===== src/rtl/partial_sum_sequencer_pkg.sv =====
// Shared types and widths for the partial-sum sequencer.
package partial_sum_sequencer_pkg;

    localparam int ACC_W         = 40;
    localparam int TERM_W        = 33;
    localparam int SUM_W         = 41;
    localparam int MAX_TERMS_DEF = 8;
    localparam int CNT_W_DEF     = 4;

    typedef enum logic [1:0] {
        IDLE,
        ACCUM,
        DONE
    } state_t;

endpackage


===== src/rtl/partial_sum_sequencer_if.sv =====
// Job launch, term stream and result handshake of the partial-sum sequencer.
interface partial_sum_sequencer_if #(
    parameter int CNT_W = 4
);
    import partial_sum_sequencer_pkg::*;

    logic              start;
    logic [ACC_W-1:0]  init_acc;
    logic [CNT_W-1:0]  term_count;
    logic              in_valid;
    logic [TERM_W-1:0] in_data;
    logic              in_ready;
    logic              out_valid;
    logic [ACC_W-1:0]  out_sum;
    logic              out_carry;
    logic              out_ready;
    logic              busy;

    modport master (
        output start, init_acc, term_count,
        output in_valid, in_data, out_ready,
        input  in_ready, out_valid, out_sum,
        input  out_carry, busy
    );

    modport slave (
        input  start, init_acc, term_count,
        input  in_valid, in_data, out_ready,
        output in_ready, out_valid, out_sum,
        output out_carry, busy
    );

endinterface


===== src/rtl/partial_sum_sequencer_adder.sv =====
// 40-bit + 33-bit zero-extending ripple adder with a 41-bit sum.
module partial_sum_sequencer_adder
    import partial_sum_sequencer_pkg::*;
(
    input  logic [ACC_W-1:0]  a,
    input  logic [TERM_W-1:0] b,
    output logic [SUM_W-1:0]  sum
);

    logic [ACC_W-1:0] b_ext;
    logic             c;

    assign b_ext = {{(ACC_W-TERM_W){1'b0}}, b};

    always_comb begin
        sum = '0;
        c   = 1'b0;
        for (int i = 0; i < ACC_W; i++) begin
            sum[i] = a[i] ^ b_ext[i] ^ c;
            c      = (a[i] & b_ext[i]) | (c & (a[i] ^ b_ext[i]));
        end
        sum[ACC_W] = c;
    end

endmodule


===== src/rtl/partial_sum_sequencer.sv =====
// Folds a programmed number of 33-bit terms into a 40-bit accumulator
// and hands back the total with a sticky carry-out.
module partial_sum_sequencer
    import partial_sum_sequencer_pkg::*;
#(
    parameter int MAX_TERMS = MAX_TERMS_DEF,
    parameter int CNT_W     = CNT_W_DEF
) (
    input logic               clk,
    input logic               rst,
    partial_sum_sequencer_if.slave bus
);

    localparam logic [CNT_W-1:0] MAX_CNT = CNT_W'(MAX_TERMS);
    localparam logic [CNT_W-1:0] ONE     = CNT_W'(1);

    state_t             state;
    state_t             state_n;
    logic [ACC_W-1:0]   acc;
    logic               carry;
    logic [CNT_W-1:0]   remaining;
    logic [CNT_W-1:0]   clamped;
    logic [SUM_W-1:0]   sum;
    logic               take;

    partial_sum_sequencer_adder u_adder (
        .a   (acc),
        .b   (bus.in_data),
        .sum (sum)
    );

    assign clamped = (bus.term_count > MAX_CNT) ? MAX_CNT
                                                : bus.term_count;
    assign take    = (state == ACCUM) && bus.in_valid;

    assign bus.in_ready  = (state == ACCUM);
    assign bus.out_valid = (state == DONE);
    assign bus.busy      = (state != IDLE);
    assign bus.out_sum   = acc;
    assign bus.out_carry = carry;

    always_ff @(posedge clk or posedge rst) begin
        if (rst) begin
            state <= IDLE;
        end else begin
            state <= state_n;
        end
    end

    always_comb begin
        state_n = state;
        unique case (state)
            IDLE: begin
                if (bus.start) begin
                    state_n = (clamped == '0) ? DONE : ACCUM;
                end
            end
            ACCUM: begin
                if (take && remaining == ONE) begin
                    state_n = DONE;
                end
            end
            DONE: begin
                if (bus.out_ready) begin
                    state_n = IDLE;
                end
            end
            default: state_n = IDLE;
        endcase
    end

    // Seed on launch, fold one term per accepted beat.
    always_ff @(posedge clk or posedge rst) begin
        if (rst) begin
            acc       <= '0;
            carry     <= 1'b0;
            remaining <= '0;
        end else begin
            case (state)
                IDLE: begin
                    if (bus.start) begin
                        acc       <= bus.init_acc;
                        carry     <= 1'b0;
                        remaining <= clamped;
                    end
                end
                ACCUM: begin
                    if (take) begin
                        acc       <= sum[ACC_W-1:0];
                        carry     <= carry | sum[ACC_W];
                        remaining <= remaining - ONE;
                    end
                end
                default: ;
            endcase
        end
    end

endmodule


===== src/flat_wrapper.sv =====
// flat-port wrapper written by rule: the top's interface ports become plain ports
module partial_sum_sequencer_flat import partial_sum_sequencer_pkg::*;
#(
    parameter int MAX_TERMS = MAX_TERMS_DEF,
    parameter int CNT_W     = CNT_W_DEF
)
  (clk, rst, bus_start, bus_init_acc, bus_term_count, bus_in_valid, bus_in_data, bus_out_ready, bus_in_ready, bus_out_valid, bus_out_sum, bus_out_carry, bus_busy);
  partial_sum_sequencer_if #(.CNT_W(CNT_W)) bus_i ();
  input logic clk;
  input logic rst;
  input wire logic [$bits(bus_i.start)-1:0] bus_start;
  input wire logic [$bits(bus_i.init_acc)-1:0] bus_init_acc;
  input wire logic [$bits(bus_i.term_count)-1:0] bus_term_count;
  input wire logic [$bits(bus_i.in_valid)-1:0] bus_in_valid;
  input wire logic [$bits(bus_i.in_data)-1:0] bus_in_data;
  input wire logic [$bits(bus_i.out_ready)-1:0] bus_out_ready;
  output wire logic [$bits(bus_i.in_ready)-1:0] bus_in_ready;
  output wire logic [$bits(bus_i.out_valid)-1:0] bus_out_valid;
  output wire logic [$bits(bus_i.out_sum)-1:0] bus_out_sum;
  output wire logic [$bits(bus_i.out_carry)-1:0] bus_out_carry;
  output wire logic [$bits(bus_i.busy)-1:0] bus_busy;
  assign bus_i.start = bus_start;
  assign bus_i.init_acc = bus_init_acc;
  assign bus_i.term_count = bus_term_count;
  assign bus_i.in_valid = bus_in_valid;
  assign bus_i.in_data = bus_in_data;
  assign bus_i.out_ready = bus_out_ready;
  assign bus_in_ready = bus_i.in_ready;
  assign bus_out_valid = bus_i.out_valid;
  assign bus_out_sum = bus_i.out_sum;
  assign bus_out_carry = bus_i.out_carry;
  assign bus_busy = bus_i.busy;
  partial_sum_sequencer #(.MAX_TERMS(MAX_TERMS), .CNT_W(CNT_W)) u_core (.clk(clk), .rst(rst), .bus(bus_i));
endmodule

===== config.mk =====
export PLATFORM = asap7
export DESIGN_NAME = partial_sum_sequencer_flat
export DESIGN_NICKNAME = d
export VERILOG_FILES = /design/src/rtl/partial_sum_sequencer_pkg.sv /design/src/rtl/partial_sum_sequencer_if.sv /design/src/rtl/partial_sum_sequencer_adder.sv /design/src/rtl/partial_sum_sequencer.sv /design/src/flat_wrapper.sv
export SDC_FILE = /design/constraint.sdc
export NUM_CORES = 1
export LEC_CHECK = 0
export BUFFER_PORTS_ARGS = -buffer_cell BUFx2_ASAP7_75t_R
export CAP_MARGIN = 0
export CORE_MARGIN = 1
export CORE_UTILIZATION = 47
export CORNER = BC
export CTS_CLUSTER_DIAMETER = 15
export DETAILED_ROUTE_END_ITERATION = 7
export GPL_TIMING_DRIVEN = 0
export PLACE_DENSITY_LB_ADDON = 0.08
export SLEW_MARGIN = 30
export SYNTH_ARGS = -nofsm -noshare
export SYNTH_HDL_FRONTEND = slang
export SYNTH_SLANG_ARGS = --single-unit

===== constraint.sdc =====
# times in ps, capacitances in fF
create_clock -name clk -period 3140 [get_ports clk]
set_clock_uncertainty 15 [all_clocks]
set_input_delay 628 -clock clk [delete_from_list [all_inputs] [get_ports clk]]
set_output_delay 628 -clock clk [all_outputs]
set_load 5 [all_outputs]

==> reports/metrics.csv <==
metric,value,unit
io_pins,126,
postCtsResizedCells,0,
finalHoldViolCount,0,
clock_latency,43,ps
gp_congestion,0.5433,
yosys_warnings,1,
r2r-end,u_core.bus.out_sum[37],
ys_seq_area_share,34.17,%
yosysTopAreaCellShare,34.17,%
post-route-period-util,53.19,%
rows,38,
ys_top_cells_by_count,"116 x INVx1, 66 x AO21x1, 47 x DFFASRHQNx1",
synth-adder-area-share,12.53,%
via_count,4480,
drv_cap,0,
drv_slew,0,
die_x,12.53,um
synth-seq-cells,47,
grt_pass1_vias,4509,
post-route-min-period,1670,ps
power.density,3648,nW/um2
grt_overflow,0,
p_leak,32.48,nW
drc,0,
max_stage_delay,35,ps
die_h,12.53,um
cp_max_fo,4,
finalPower,0.2416,mW
seq_area,17.82,um2
clock_path_buffers,2,
grt_start_max_net_pins,48,
drtIter0Drc,104,
tightest_slew,157.4,ps
vias_per_cell,6.512,
hold_end,u_core.bus.out_carry,
synth_top_cell_by_area,DFFASRHQNx1,
synth_compound_area_share,26.90,%
r2r_cells,69,
layout.cells.non_filler,688,
multi_input_area,26.89,um2
finalNetCount,725,
arrival,1684,ps
core,107.5,um2
routed_wl,1.296,mm
ir_drop,1154,uV
final.setup.worst_slack,1470,ps
dp_slack,1419,ps
synth_area,52.14,um2
final_core_util,61.63,%
rsz0062_at_grt,no,
path_common_cell,FAx1,
cts_tree,done,
worstHoldStart,u_core.bus.out_carry,
tritoncts.num_buffers,5,
hold_slack,25.15,ps
endpoint_kind,flip-flop,
async_flop_share,100.0,%
fillers,665,
hp-class,reg2reg,
tns,0,ps
grt_usage,10.39,%
design_area,66.24,um2
finalSetupViolations,0,
hold_buffers,0,
ys_top_cells_by_area,"DFFASRHQNx1 34%, FAx1 13%, AO21x1 11%, INVx1 9.7%, OA21x2 7.0%",
required,3154,ps
dominantRegCellSynth,DFFASRHQNx1,
grt_pass1_wl,2.078,mm
r2r_start,u_core.bus.out_sum[0],
hold_depth,1,
die-area,157.1,um2
max-slew-margin-rel,50.82,%
synth.distinct_cells,29,
slowest_stage,FAx1,
cp-start-kind,primary input,
criticalPathCategory,in2reg,
postCtsSetupBuffers,0,
routedWlPerCell,1.884,um
synth-xor-area-share,0,%
yosysMostFrequentCell,INVx1,
drive_gt1_share,36.11,%
initial_core_util,48.51,%
status,"finished, final reports clean",
synth_comb_area_leader,compound AO/OA/AOI/OAI gates,
dp_cells,680,
cts_max_level,2,
cts_sinks,47,
yosys.area_share.simple,12.14,%
synth_area_per_cell,0.1204,um2
drt_first_pass_iters,4,
n_antenna_cell,0,
cp-startpoint,bus_in_data[0],
clk_pin_slew,32,ps
syn_inst,433,
area_growth,27.04,%
r2r_setup_slack,2005,ps
root_buffer,BUFx2,
hpwlAfterDp,999.9,um
dpl_cell_area,65.49,um2
max_freq,0.5988,GHz
ant_nets,0,
numPortBuffers,125,
[flip-flops by register name, indices dropped and copies added (netlist names)]
signal / flops
u_core.bus.out_carry: 1
u_core.bus.out_sum: 40
u_core.remaining: 4
u_core.state: 2
[cells by family after synthesis]
group | count (synthesis)
AO/OA/AOI/OAI | 138
adder cells (fa/ha/maj) | 32
buffers and inverters | 147
flip-flops | 47
other | 1
AND/OR/NAND/NOR | 68
[per-layer routing]
layer | part of all wire [%] | track usage (%) | wire length (um)
M2 | 34 | 22.90 | 444
M6 | 0 | 0 | 0
M5 | 5.4 | 3.285 | 70
M4 | 11 | 3.307 | 142
M3 | 49 | 21.42 | 639
M7 | 0 | 0 | 0
[final cells by class]
| cell class | count | area share, % |
|---|---|---|
| tie cells | 47 | 3.104 |
| plain buffers | 29 | 3.324 |
| multi-input cells | 238 | 40.59 |
| inverters | 118 | 7.858 |
| well taps | 76 | 3.346 |
| repair buffers | 125 | 13.76 |
| flip-flops and latches | 47 | 26.90 |
| clock buffers | 8 | 1.123 |
[how the worst max path moves through the flow]
stage                        endpoint  slack [ps]  cells past startpoint
3_3_place_gp   u_core.bus.out_sum[37]        1429                     69
2_1_floorplan  u_core.bus.out_sum[37]        1479                     68
3_5_place_dp   u_core.bus.out_sum[37]        1419                     69
6_report       u_core.bus.out_sum[37]        1470                     69
4_1_cts        u_core.bus.out_sum[37]        1461                     69
5_1_grt        u_core.bus.out_sum[37]        1412                     69
[power breakdown]
part	switching (mW)	total, mW	internal [mW]
clock	0.00730	0.0124	0.00513
sequential	0.00616	0.0473	0.0412
combinational	0.101	0.182	0.0813
total	0.114	0.242	0.128
[worst max-delay path: cells and delay by family]
family,cells,cell delay (ps)
fa+ha+maj,32,559
buf+inv,32,387
simple gates,3,67
compound gates,2,36
[cell usage in the layout (no fill, tap or decap), types with 4 or more instances in the layout]
| cell type | n |
|---|---|
| OA211x2 | 11 |
| OA21x2 | 36 |
| FAx1 | 32 |
| AOI21x1 | 8 |
| DFFASRHQNx1 | 47 |
| AND2x2 | 4 |
| AND3x1 | 38 |
| BUFx2 | 159 |
| AND4x1 | 6 |
| NAND2x1 | 7 |
| TIEHIx1 | 47 |
| OAI22x1 | 6 |
| OAI21x1 | 4 |
| OR4x1 | 7 |
| AO21x1 | 66 |
| INVx1 | 115 |
Note: power is estimated with default switching activity, not from simulation.
